==> config.mk <==
export PLATFORM = ihp-sg13g2
export DESIGN_NAME = fetch_flat
export DESIGN_NICKNAME = d
export VERILOG_FILES = /design/src/rtl/pipeline_pkg.sv /design/src/rtl/fetch_if.sv /design/src/rtl/fetch_instr_skid_buf.sv /design/src/rtl/fetch.sv /design/src/flat_wrapper.sv
export SDC_FILE = /design/constraint.sdc
export NUM_CORES = 1
export LEC_CHECK = 0
export BUFFER_PORTS_ARGS = -buffer_cell sg13g2_buf_1
export CAP_MARGIN = 20
export CORE_MARGIN = 20
export CORE_UTILIZATION = 30
export CTS_BUF_LIST = sg13g2_buf_4 sg13g2_buf_8
export CTS_CLUSTER_DIAMETER = 120
export DETAILED_ROUTE_END_ITERATION = 10
export MAX_ROUTING_LAYER = Metal4
export PLACE_DENSITY = 0.59
export REMOVE_ABC_BUFFERS = 1
export SLEW_MARGIN = 40
export SYNTH_ARGS = -nofsm -noshare
export SYNTH_HDL_FRONTEND = slang
export SYNTH_SLANG_ARGS = --single-unit
==> constraint.sdc <==
create_clock -name clk_i -period 2.6 [get_ports clk_i]
set_input_delay 0.65 -clock clk_i [delete_from_list [all_inputs] [get_ports clk_i]]
set_output_delay 0.65 -clock clk_i [all_outputs]
set_load 0.02 [all_outputs]
==> src/rtl/pipeline_pkg.sv <==
// Shared types for the instruction fetch stage: FSM states, decode slot, NOP encoding.
package pipeline_pkg;

  localparam logic [31:0] NOP_INSTR = 32'h0000_0000;

  typedef enum logic [1:0] {
    IDLE = 2'd0,
    WAIT = 2'd1,
    DROP = 2'd2
  } fetch_state_e;

  typedef struct packed {
    logic [31:0] instr;
    logic [31:0] pc_plus_4;
  } fetch_slot_t;

  // j/jal target: region bits come from the delay-slot PC+4 held in decode
  function automatic logic [31:0] jump_target(input logic [31:0] pc_plus_4,
                                              input logic [31:0] instr);
    return {pc_plus_4[31:28], instr[25:0], 2'b00};
  endfunction

endpackage

==> src/rtl/fetch_if.sv <==
// Instruction memory request/response bus between fetch (master) and imem (slave).
interface fetch_if;
  logic        req;
  logic [31:0] addr;
  logic        rvalid;
  logic [31:0] rdata;

  modport master (output req, addr, input  rvalid, rdata);
  modport slave  (input  req, addr, output rvalid, rdata);
endinterface

==> src/rtl/fetch_instr_skid_buf.sv <==
// One-entry holding register for a fetched instruction that decode could not take yet.
module instr_skid_buf
  import pipeline_pkg::*;
(
  input  logic        clk_i,
  input  logic        rst_i,
  input  logic        i_load,
  input  logic        i_drain,
  input  logic        i_clear,
  input  fetch_slot_t i_slot,
  output logic        o_vld,
  output fetch_slot_t o_slot
);

  logic        r_vld;
  fetch_slot_t r_slot;

  always_ff @(posedge clk_i or negedge rst_i) begin
    if (!rst_i) begin
      r_vld  <= 1'b0;
      r_slot <= '0;
    end else if (i_clear) begin
      r_vld  <= 1'b0;
    end else if (i_load) begin
      r_vld  <= 1'b1;
      r_slot <= i_slot;
    end else if (i_drain) begin
      r_vld  <= 1'b0;
    end
  end

  assign o_vld  = r_vld;
  assign o_slot = r_slot;

endmodule

==> src/rtl/fetch.sv <==
// MIPS fetch stage: one-outstanding imem requests, decode redirects, decode register.
// Optional FETCH_STATS_EN adds instruction / starvation-bubble counters.
module fetch
  import pipeline_pkg::*;
#(
  parameter logic [31:0] RESET_PC = 32'h0000_0000
) (
  input  logic        clk_i,
  input  logic        rst_i,
  input  logic        stall_f_i,
  input  logic        stall_d_i,
  input  logic        flush_d_i,
  input  logic        pc_src_d_i,
  input  logic [31:0] pc_branch_d_i,
  input  logic [2:0]  jump_d_i,
  input  logic [31:0] jr_target_d_i,
  fetch_if.master     imem,
  output logic [31:0] instr_d_o,
  output logic [31:0] pc_plus_4_d_o,
  output logic        fetch_bubble_o
`ifdef FETCH_STATS_EN
  ,
  output logic [31:0] instr_cnt_o,
  output logic [31:0] bubble_cnt_o
`endif
);

  fetch_state_e r_state, w_state_nxt;
  logic [31:0]  r_pc, r_req_pc;
  logic         w_redir, w_live, w_dec_ld, w_rsp_to_dec, w_issue;
  logic [31:0]  w_target;
  logic         w_buf_vld;
  fetch_slot_t  w_buf_slot, w_rsp_slot;
  logic         w_unused_link;

  // link bit only matters to the register-write path downstream
  assign w_unused_link = jump_d_i[2];

  assign w_redir = ~stall_f_i & (jump_d_i[1] | jump_d_i[0] | pc_src_d_i);

  always_comb begin
    w_target = pc_branch_d_i;
    if (jump_d_i[1])      w_target = jr_target_d_i;
    else if (jump_d_i[0]) w_target = jump_target(pc_plus_4_d_o, instr_d_o);
  end

  assign w_dec_ld     = ~stall_d_i & ~flush_d_i;
  assign w_live       = (r_state == WAIT) & imem.rvalid & ~w_redir;
  assign w_rsp_to_dec = w_live & ~w_buf_vld & w_dec_ld;
  assign w_rsp_slot   = '{instr: imem.rdata, pc_plus_4: r_req_pc + 32'd4};

  // gating on rst_i keeps the strobe low while reset is held
  assign w_issue = rst_i & ~stall_f_i & ~w_redir & ~w_buf_vld &
                   ((r_state == IDLE) |
                    ((r_state == WAIT) & imem.rvalid & w_rsp_to_dec));

  assign imem.req  = w_issue;
  assign imem.addr = r_pc;

  instr_skid_buf u_skid (
    .clk_i   (clk_i),
    .rst_i   (rst_i),
    .i_load  (w_live & ~w_rsp_to_dec),
    .i_drain (w_buf_vld & w_dec_ld),
    .i_clear (w_redir),
    .i_slot  (w_rsp_slot),
    .o_vld   (w_buf_vld),
    .o_slot  (w_buf_slot)
  );

  always_comb begin
    w_state_nxt = r_state;
    unique case (r_state)
      IDLE: if (w_issue) w_state_nxt = WAIT;
      WAIT: begin
        if (w_redir)          w_state_nxt = imem.rvalid ? IDLE : DROP;
        else if (imem.rvalid) w_state_nxt = w_issue ? WAIT : IDLE;
      end
      DROP: if (imem.rvalid) w_state_nxt = IDLE;
      default: w_state_nxt = IDLE;
    endcase
  end

  always_ff @(posedge clk_i or negedge rst_i) begin
    if (!rst_i) r_state <= IDLE;
    else        r_state <= w_state_nxt;
  end

  always_ff @(posedge clk_i or negedge rst_i) begin
    if (!rst_i) begin
      r_pc     <= RESET_PC;
      r_req_pc <= RESET_PC;
    end else if (w_redir) begin
      r_pc     <= w_target;
    end else if (w_issue) begin
      r_pc     <= r_pc + 32'd4;
      r_req_pc <= r_pc;
    end
  end

  always_ff @(posedge clk_i or negedge rst_i) begin
    if (!rst_i) begin
      instr_d_o      <= NOP_INSTR;
      pc_plus_4_d_o  <= '0;
      fetch_bubble_o <= 1'b0;
    end else if (!stall_d_i) begin
      if (flush_d_i) begin
        instr_d_o      <= NOP_INSTR;
        pc_plus_4_d_o  <= '0;
        fetch_bubble_o <= 1'b0;
      end else if (w_buf_vld) begin
        instr_d_o      <= w_buf_slot.instr;
        pc_plus_4_d_o  <= w_buf_slot.pc_plus_4;
        fetch_bubble_o <= 1'b0;
      end else if (w_live) begin
        instr_d_o      <= w_rsp_slot.instr;
        pc_plus_4_d_o  <= w_rsp_slot.pc_plus_4;
        fetch_bubble_o <= 1'b0;
      end else begin
        instr_d_o      <= NOP_INSTR;
        pc_plus_4_d_o  <= '0;
        fetch_bubble_o <= 1'b1;
      end
    end
  end

`ifdef FETCH_STATS_EN
  logic [31:0] r_instr_cnt, r_bubble_cnt;

  always_ff @(posedge clk_i or negedge rst_i) begin
    if (!rst_i) begin
      r_instr_cnt  <= '0;
      r_bubble_cnt <= '0;
    end else if (w_dec_ld) begin
      if (w_buf_vld | w_live) r_instr_cnt  <= r_instr_cnt + 32'd1;
      else                    r_bubble_cnt <= r_bubble_cnt + 32'd1;
    end
  end

  assign instr_cnt_o  = r_instr_cnt;
  assign bubble_cnt_o = r_bubble_cnt;
`endif

endmodule

==> src/flat_wrapper.sv <==
// flat-port wrapper written by rule: the top's interface ports become plain ports
module fetch_flat import pipeline_pkg::*;
#(
  parameter logic [31:0] RESET_PC = 32'h0000_0000
)
  (clk_i, rst_i, stall_f_i, stall_d_i, flush_d_i, pc_src_d_i, pc_branch_d_i, jump_d_i, jr_target_d_i, instr_d_o, pc_plus_4_d_o, fetch_bubble_o, imem_req, imem_addr, imem_rvalid, imem_rdata);
  fetch_if imem_i ();
  input  logic clk_i;
  input  logic rst_i;
  input  logic stall_f_i;
  input  logic stall_d_i;
  input  logic flush_d_i;
  input  logic pc_src_d_i;
  input  logic [31:0] pc_branch_d_i;
  input  logic [2:0] jump_d_i;
  input  logic [31:0] jr_target_d_i;
  output logic [31:0] instr_d_o;
  output logic [31:0] pc_plus_4_d_o;
  output logic fetch_bubble_o;
  output wire logic [$bits(imem_i.req)-1:0] imem_req;
  output wire logic [$bits(imem_i.addr)-1:0] imem_addr;
  input wire logic [$bits(imem_i.rvalid)-1:0] imem_rvalid;
  input wire logic [$bits(imem_i.rdata)-1:0] imem_rdata;
  assign imem_req = imem_i.req;
  assign imem_addr = imem_i.addr;
  assign imem_i.rvalid = imem_rvalid;
  assign imem_i.rdata = imem_rdata;
  fetch #(.RESET_PC(RESET_PC)) u_core (.clk_i(clk_i), .rst_i(rst_i), .stall_f_i(stall_f_i), .stall_d_i(stall_d_i), .flush_d_i(flush_d_i), .pc_src_d_i(pc_src_d_i), .pc_branch_d_i(pc_branch_d_i), .jump_d_i(jump_d_i), .jr_target_d_i(jr_target_d_i), .imem(imem_i), .instr_d_o(instr_d_o), .pc_plus_4_d_o(pc_plus_4_d_o), .fetch_bubble_o(fetch_bubble_o));
endmodule
==> impl_metrics.env, run 1 <==
export IMPL_path_cells="buf_1 -> nor3_2 -> nand4_1 -> nor2_1 -> buf_2 -> buf_1"
export IMPL_layout_min_cycle_time_ns=2.24
export IMPL_fin_ws_ns=0.363
export IMPL_final_max_slew_viol_count=0
export IMPL_finalCritPeriodShare_pct=86.0
export IMPL_dr_pass1_iters=4
export IMPL_die_h_um=285
export IMPL_synthCells=1039
export IMPL_rows=64
export IMPL_ctsHtreeMaxLevel=5
export IMPL_antenna_found_initial=0
export IMPL_grt_pass1_vias=8671
export IMPL_synth_seq_area_share_pct=53.2
export IMPL_die_area_sq_mm=0.0813
export IMPL_synth_warnings=1
export IMPL_crit_path_end_kind="primary output"
export IMPL_ir_drop_v=0.00941
export IMPL_cp_common_cell="buf_1"
export IMPL_core_area_sq_mm=0.0592
export IMPL_crit_fanout=8
export IMPL_tritoncts="built"
export IMPL_start_kind="input port"
export IMPL_vias=8249
export IMPL_grt_start_max_net_pins=17
export IMPL_pre_cts_ws_ns=0.282
export IMPL_syn2layout_area_growth_pct=15.9
export IMPL_drv_cap=0
export IMPL_dieWidth_um=285
export IMPL_drc_errors=0
export IMPL_layout_drive_gt1_share_pct=4.85
export IMPL_root_buffer="buf_8"
export IMPL_synth_flop_cell="dfrbpq_1"
export IMPL_nNetsFinal=1444
export IMPL_final_common_cell="buf_1"
export IMPL_post_cts_setup_buffers=0
export IMPL_drv_fanout=1
export IMPL_clkLatencyLatePin_ns=0.31
export IMPL_fin_cells=1340
export IMPL_synth_area_sq_mm=0.0180
export IMPL_cpPeakStageDelay_ns=0.26
export IMPL_ios=204
export IMPL_tightest_slew_ns=0.416
export IMPL_status="finished, violations left"
export IMPL_final_setup_viol_count=0
export IMPL_ys_ff_latch=196
export IMPL_clock_skew_ns=0.00955
export IMPL_n_antenna_cell=0
export IMPL_cts_sinks=196
export IMPL_crit_arrival_ns=1.59
export IMPL_initial_core_util_pct=30.5
export IMPL_hpwl_mm=35.0
export IMPL_grt_pass1_wl_mm=63.7
export IMPL_grt_overflow=0
export IMPL_clockBufferDepth=3
export IMPL_grt_setup_unrepaired="false"
export IMPL_hold_class="reg2reg"
export IMPL_fmax_ghz=0.447
export IMPL_hold_viol_final=0
export IMPL_cts_inserted_buffers=49
export IMPL_antenna_left=0
export IMPL_powerDensity_mw_per_mm2=370
export IMPL_cts_resized=0
export IMPL_violations="fanout limit"
export IMPL_track_usage_pct=9.58
export IMPL_crit_slowest_cell="nor3_2"
export IMPL_wl_per_cell_um=31.9
export IMPL_crit_family="simple AND/OR/NAND/NOR gates"
export IMPL_timing_setup_tns_ns=0
export IMPL_path_buf_inv=3
export IMPL_leakagePower_nw=2480
export IMPL_required_ns=1.95
export IMPL_io_buffers=202
export IMPL_post_route_util_pct=35.3
export IMPL_routed_via_density=6.16
export IMPL_synth_avg_cell_area_sq_um=17.4
export IMPL_finalWirelength_mm=42.8
export IMPL_cts_hold_buf=0
export IMPL_clkSlewWorstSetupHoldPaths_ns=0.03
export IMPL_synth_cell_types=31
export IMPL_path_class="in2out"
export IMPL_dp_cells=1287
export IMPL_slew_headroom_pct=83.4
export IMPL_final_cell_mix="333 x buf_1, 196 x dfrbpq_1, 129 x o21ai_1"
export IMPL_p_total_mw=7.74
export IMPL_drt_iter0_drc=384
export IMPL_tap_cells=0
export IMPL_place_gp_congestion=0.649
## flip-flops by register name, summed over array words and instances, names as in the netlist
| name | cells |
|---|---|
| u_core.fetch_bubble_o | 1 |
| u_core.imem.addr | 32 |
| u_core.instr_d_o | 32 |
| u_core.pc_plus_4_d_o | 32 |
| u_core.r_req_pc | 32 |
| u_core.r_state | 2 |
| u_core.u_skid.o_slot | 64 |
| u_core.u_skid.o_vld | 1 |
## logic make-up after synthesis
kind of cell | synth area share (%)
DFF | 53.2
buffers and inverters | 5.07
xor gates and xnor gates | 4.10
AOI/OAI and AO/OA | 13.8
and+or+nand+nor | 17.4
muxes | 6.44
## worst min-delay path, delay by kind of cell (launching register included)
family | cells | cell delay [ns]
compound gates | 1 | 0.04
flops | 1 | 0.17
simple gates | 1 | 0.04
## where the power goes
group | internal, mW | total, mW | switching [mW]
combinational | 0.314 | 0.689 | 0.375
sequential | 4.61 | 4.83 | 0.216
clock | 1.39 | 2.23 | 0.842
total | 6.31 | 7.74 | 1.43
## routing by layer
layer | wire, um | part of all wire (%) | vias up | global-route usage, %
Metal1 | - | - | 4374 | -
Metal5 | 0 | 0 | - | -
Metal2 | 23300 | 54 | 3744 | 17.5
Metal4 | 914 | 2.1 | 0 | 0.144
Metal3 | 18600 | 43 | 131 | 10.8
## cell type report
cell class,count,area [sq um]
Sequential cell,196,9600
Fill cell,3860,38300
Clock inverter,4,21.8
Multi-Input combinational cell,732,7520
Clock buffer,49,1160
Timing Repair Buffer,343,2520
Inverter,16,87.1
## per-stage QoR
stage               area [sq um]  hold slack, ns
floorplan                  17200           0.282
global placement           19700           0.277
detailed placement         19700           0.281
CTS                        20900           0.290
global route               20900           0.301
finish                     20900           0.287
## cell usage after synthesis (7+ instances only)
master	n	area [sq um]
or4_1	8	116
xor2_1	13	189
nor2_1	50	363
buf_4	7	102
and2_1	8	72.6
buf_1	56	406
nand3_1	25	227
nand4_1	15	163
xnor2_1	38	552
o21ai_1	129	1170
nor2b_1	69	626
nor3_1	13	118
a21oi_1	64	581
a22oi_1	66	716
dfrbpq_1	196	9600
buf_2	30	272
inv_1	16	87.1
nor4_1	21	229
nand2_1	121	878
mux2_1	64	1160
and3_1	9	114
## final timing paths
check	start	end	slack, ns	depth (start not counted)
max	jump_d_i[0]	imem_req	0.36	6
min	u_core.instr_d_o[28]	u_core.instr_d_o[28]	0.29	2
max reg2reg	u_core.u_skid.o_vld	u_core.imem.addr[6]	0.96	8
min reg2reg	u_core.instr_d_o[28]	u_core.instr_d_o[28]	0.29	2
max in group asynchronous	rst_i	u_core.instr_d_o[30]	0.88	5
min in group asynchronous	rst_i	u_core.pc_plus_4_d_o[30]	0.87	2
No activity file was read; power rests on OpenSTA's default activity.
==> inputs of run 2 (changes only) <==
CORE_UTILIZATION = 62   (was 30)
PLACE_DENSITY = 0.95   (was 0.59)
==> impl_metrics.env, run 2 (same netlist as run 1, synthesis figures left out) <==
export IMPL_track_usage_pct=17.3
export IMPL_reg2regPathDepth=9
export IMPL_crit_path_end_kind="primary output"
export IMPL_grt_pass1_vias=8675
export IMPL_clkSlewWorstSetupHoldPaths_ns=0.03
export IMPL_die_area_sq_mm=0.0443
export IMPL_final_cell_mix="333 x buf_1, 196 x dfrbpq_1, 129 x o21ai_1"
export IMPL_hpwl_mm=30.9
export IMPL_tightest_slew_ns=0.421
export IMPL_nNetsFinal=1438
export IMPL_crit_arrival_ns=1.65
export IMPL_ir_drop_v=0.00476
export IMPL_layout_min_cycle_time_ns=2.30
export IMPL_syn2layout_area_growth_pct=15.6
export IMPL_violations="fanout limit"
export IMPL_r2r_end="u_core.imem.addr[13]"
export IMPL_r2r_start="u_core.u_skid.o_vld"
export IMPL_grt_setup_unrepaired="false"
export IMPL_crit_start="jump_d_i[1]"
export IMPL_finalCritPeriodShare_pct=88.5
export IMPL_hold_class="reg2reg"
export IMPL_largest_reg_flops=64
export IMPL_start_kind="input port"
export IMPL_cts_resized=0
export IMPL_rows=44
export IMPL_cts_sinks=196
export IMPL_n_antenna_cell=0
export IMPL_drv_cap=0
export IMPL_wl_metal3_mm=16.4
export IMPL_wl_metal4_mm=4.87
export IMPL_path_class="in2out"
export IMPL_dieWidth_um=211
export IMPL_antenna_left=0
export IMPL_final_setup_viol_count=0
export IMPL_post_cts_setup_buffers=0
export IMPL_cts_inserted_buffers=49
export IMPL_final_common_cell="buf_1"
export IMPL_cts_hold_buf=0
export IMPL_place_gp_congestion=0.696
export IMPL_finalWirelength_mm=42.1
export IMPL_initial_core_util_pct=63.6
export IMPL_tritoncts="built"
export IMPL_ios=204
export IMPL_fmax_ghz=0.435
export IMPL_layout_drive_gt1_share_pct=4.42
export IMPL_antenna_found_initial=0
export IMPL_dr_pass1_iters=5
export IMPL_leakagePower_nw=619
export IMPL_die_h_um=211
export IMPL_vias=9306
export IMPL_core_area_sq_mm=0.0283
export IMPL_clockBufferDepth=3
export IMPL_powerDensity_mw_per_mm2=374
export IMPL_fin_area_sq_mm=0.0208
export IMPL_drt_iter0_drc=848
export IMPL_clkLatencyLatePin_ns=0.32
export IMPL_routed_via_density=6.98
export IMPL_final_max_slew_viol_count=0
export IMPL_r2r_slack_ns=0.77
export IMPL_metal2_length_mm=20.8
export IMPL_tap_cells=0
export IMPL_root_buffer="buf_8"
export IMPL_nFillCells=1134
export IMPL_clock_skew_ns=0.0110
export IMPL_slew_headroom_pct=83.2
export IMPL_hold_viol_final=0
export IMPL_drc_errors=0
export IMPL_wl_per_cell_um=31.5
export IMPL_io_buffers=202
export IMPL_status="finished, violations left"
export IMPL_placed_area_sq_mm=0.0197
export IMPL_whs_ns=0.287
export IMPL_grt_pass1_wl_mm=63.6
export IMPL_ctsHtreeMaxLevel=5
export IMPL_crit_end="imem_req"
export IMPL_required_ns=1.95
export IMPL_drv_fanout=1
export IMPL_grt_overflow=0
export IMPL_grt_start_max_net_pins=17
export IMPL_crit_fanout=8
## run 2: per-layer routing
metal	track usage [%]	part of all wire [%]	vias to the layer above
Metal4	2.18	12	0
Metal1	-	-	4378
Metal3	16.5	39	663
Metal2	33.4	50	4265
Metal5	-	0	-
## run 2: cell type report
type	instances	area [sq um]	share of cell area [%]
clock buffer	49	1160	5.54
clock inverter	4	21.8	0.104
inverter	16	87.1	0.418
multi-input combinational	732	7520	36.1
sequential	196	9600	46.1
timing repair buffer	337	2460	11.8
## run 2: per-stage QoR
stage / total power, mW / cells / worst slack (ns) / TNS [ns] / util, %
finish: 7.80 / 1334 / 0.300 / 0 / 73.6
floorplan: 5.22 / 944 / -0.930 / -65.17 / -
global route: 8.02 / 1334 / 0.223 / 0 / 73.6
CTS: 7.79 / 1334 / 0.339 / 0 / 73.6
detailed placement: 5.56 / 1281 / 0.326 / 0 / 69.4
global placement: 5.49 / 1281 / 0.384 / 0 / 69.4
## run 2: worst min path at each step
| stage | start | to | cells after the start |
|---|---|---|---|
| finish | u_core.instr_d_o[30] | u_core.instr_d_o[30] | 2 |
| global route | u_core.pc_plus_4_d_o[2] | u_core.pc_plus_4_d_o[2] | 2 |
| CTS | u_core.instr_d_o[30] | u_core.instr_d_o[30] | 2 |
| detailed placement | u_core.pc_plus_4_d_o[2] | u_core.pc_plus_4_d_o[2] | 2 |
| global placement | u_core.pc_plus_4_d_o[2] | u_core.pc_plus_4_d_o[2] | 2 |
| floorplan | u_core.u_skid.o_slot[28] | u_core.u_skid.o_slot[28] | 2 |
## run 2: worst max-delay path, cell delays in order
cell     delay (ns)
buf_1          0.13
nor3_2         0.19
nand4_1        0.19
nor2_1         0.29
buf_1          0.20
## run 2: report_power, final
part	switching, mW	internal [mW]	total, mW
Combinational	0.404	0.312	0.716
Sequential	0.255	4.61	4.87
Clock	0.832	1.38	2.22
==> inputs of run 3 (changes only) <==
CORE_MARGIN = 30   (was 20)
==> impl_metrics.env, run 3 (same netlist as run 1, synthesis figures left out) <==
export IMPL_status="finished, violations left"
export IMPL_violations="fanout limit"
export IMPL_crit_fanout=8
export IMPL_cts_resized=0
export IMPL_fin_cells=1337
export IMPL_clkLatencyLatePin_ns=0.31
export IMPL_grt_pass1_vias=8722
export IMPL_die_h_um=231
export IMPL_hold_viol_final=0
export IMPL_wl_per_cell_um=32.2
export IMPL_vias=9071
export IMPL_crit_slowest_cell="nor2_1"
export IMPL_grt_start_max_net_pins=17
export IMPL_wl_metal4_mm=4.25
export IMPL_cts_sinks=196
export IMPL_ir_drop_v=0.00430
export IMPL_die_area_sq_mm=0.0532
export IMPL_track_usage_pct=14.6
export IMPL_tritoncts="built"
export IMPL_largest_reg_flops=64
export IMPL_required_ns=1.95
export IMPL_grt_pass1_wl_mm=64.9
export IMPL_grt_overflow=0
export IMPL_final_common_cell="buf_1"
export IMPL_drv_cap=0
export IMPL_placed_area_sq_mm=0.0197
export IMPL_rows=45
export IMPL_hpwl_mm=33.6
export IMPL_wl_metal3_mm=16.8
export IMPL_nNetsFinal=1441
export IMPL_path_buf_inv=2
export IMPL_fin_area_sq_mm=0.0209
export IMPL_cp_common_cell="buf_1"
export IMPL_tightest_slew_ns=0.441
export IMPL_crit_arrival_ns=1.67
export IMPL_layout_drive_gt1_share_pct=4.94
export IMPL_drc_errors=0
export IMPL_cts_inserted_buffers=49
export IMPL_grt_setup_unrepaired="false"
export IMPL_dp_cells=1284
export IMPL_crit_path_end_kind="primary output"
export IMPL_tap_cells=0
export IMPL_dr_pass1_iters=5
export IMPL_leakagePower_nw=645
export IMPL_n_antenna_cell=0
export IMPL_finalWirelength_mm=43.0
export IMPL_whs_ns=0.286
export IMPL_antenna_left=0
export IMPL_crit_family="simple AND/OR/NAND/NOR gates"
export IMPL_final_setup_viol_count=0
export IMPL_path_class="in2out"
export IMPL_ios=204
export IMPL_clock_skew_ns=0.0102
export IMPL_ctsHtreeMaxLevel=5
export IMPL_drv_fanout=1
export IMPL_place_gp_congestion=0.688
export IMPL_cpPeakStageDelay_ns=0.26
export IMPL_dieWidth_um=231
export IMPL_fmax_ghz=0.431
export IMPL_drt_iter0_drc=705
export IMPL_fin_ws_ns=0.282
export IMPL_post_cts_setup_buffers=0
export IMPL_finalCritPeriodShare_pct=89.1
export IMPL_io_buffers=202
export IMPL_routed_via_density=6.78
export IMPL_start_kind="input port"
export IMPL_antenna_found_initial=0
export IMPL_root_buffer="buf_8"
export IMPL_pre_cts_ws_ns=0.298
export IMPL_final_cell_mix="329 x buf_1, 196 x dfrbpq_1, 129 x o21ai_1"
export IMPL_slew_headroom_pct=82.4
export IMPL_path_cells="buf_1 -> nor3_2 -> nand4_1 -> nor2_1 -> buf_1"
export IMPL_clkSlewWorstSetupHoldPaths_ns=0.03
export IMPL_p_total_mw=7.78
export IMPL_initial_core_util_pct=62.4
export IMPL_hold_class="reg2reg"
export IMPL_clockBufferDepth=3
export IMPL_final_max_slew_viol_count=0
export IMPL_cts_hold_buf=0
export IMPL_metal2_length_mm=22.0
export IMPL_core_area_sq_mm=0.0289
export IMPL_layout_min_cycle_time_ns=2.32
export IMPL_syn2layout_area_growth_pct=16.0
export IMPL_powerDensity_mw_per_mm2=372
-- run 3: cell types whose count changed in the layout (fill, tap and decap cells not counted) --
cell   delta
buf_2     +4
buf_8     +3
buf_1     -4
-- run 3: worst min-delay path, cell delays in order, from the launching register on --
cell	delay, ns
dfrbpq_1	0.17
nand2_1	0.04
o21ai_1	0.04
-- run 3: through the flow --
step / utilization [%] / TNS (ns)
6_report: 72.4 / 0
5_1_grt: 72.4 / 0
2_1_floorplan: - / -65.17
4_1_cts: 72.4 / 0
3_3_place_gp: 68.3 / 0
3_5_place_dp: 68.3 / 0
-- run 3: final timing paths --
check / from / to / slack (ns) / cells past startpoint
worst max register to register: u_core.u_skid.o_vld / u_core.r_req_pc[31] / 0.77 / 7
worst min-delay path: u_core.pc_plus_4_d_o[4] / u_core.pc_plus_4_d_o[4] / 0.29 / 2
max in group asynchronous: rst_i / u_core.r_req_pc[16] / 0.89 / 5
worst min register to register: u_core.pc_plus_4_d_o[4] / u_core.pc_plus_4_d_o[4] / 0.29 / 2
worst max-delay path: jump_d_i[1] / imem_req / 0.28 / 5
min in group asynchronous: rst_i / u_core.instr_d_o[26] / 0.81 / 2
-- run 3: final cells by class --
cell class,instances,area (sq um)
Clock inverter,4,21.8
Fill cell,1195,7980
Multi-Input combinational cell,732,7520
Clock buffer,49,1160
Inverter,16,87.1
Sequential cell,196,9600
Timing Repair Buffer,340,2540
-- run 3: where the power goes --
group	switching [mW]	internal (mW)
Clock	0.827	1.38
Sequential	0.241	4.61
Combinational	0.401	0.313
Total	1.47	6.31
-- run 3: metal layers --
layer / GRT usage, % / share of wire [%]
Metal5: - / 0
Metal4: 1.85 / 9.9
Metal3: 14.3 / 39
Metal2: 27.5 / 51
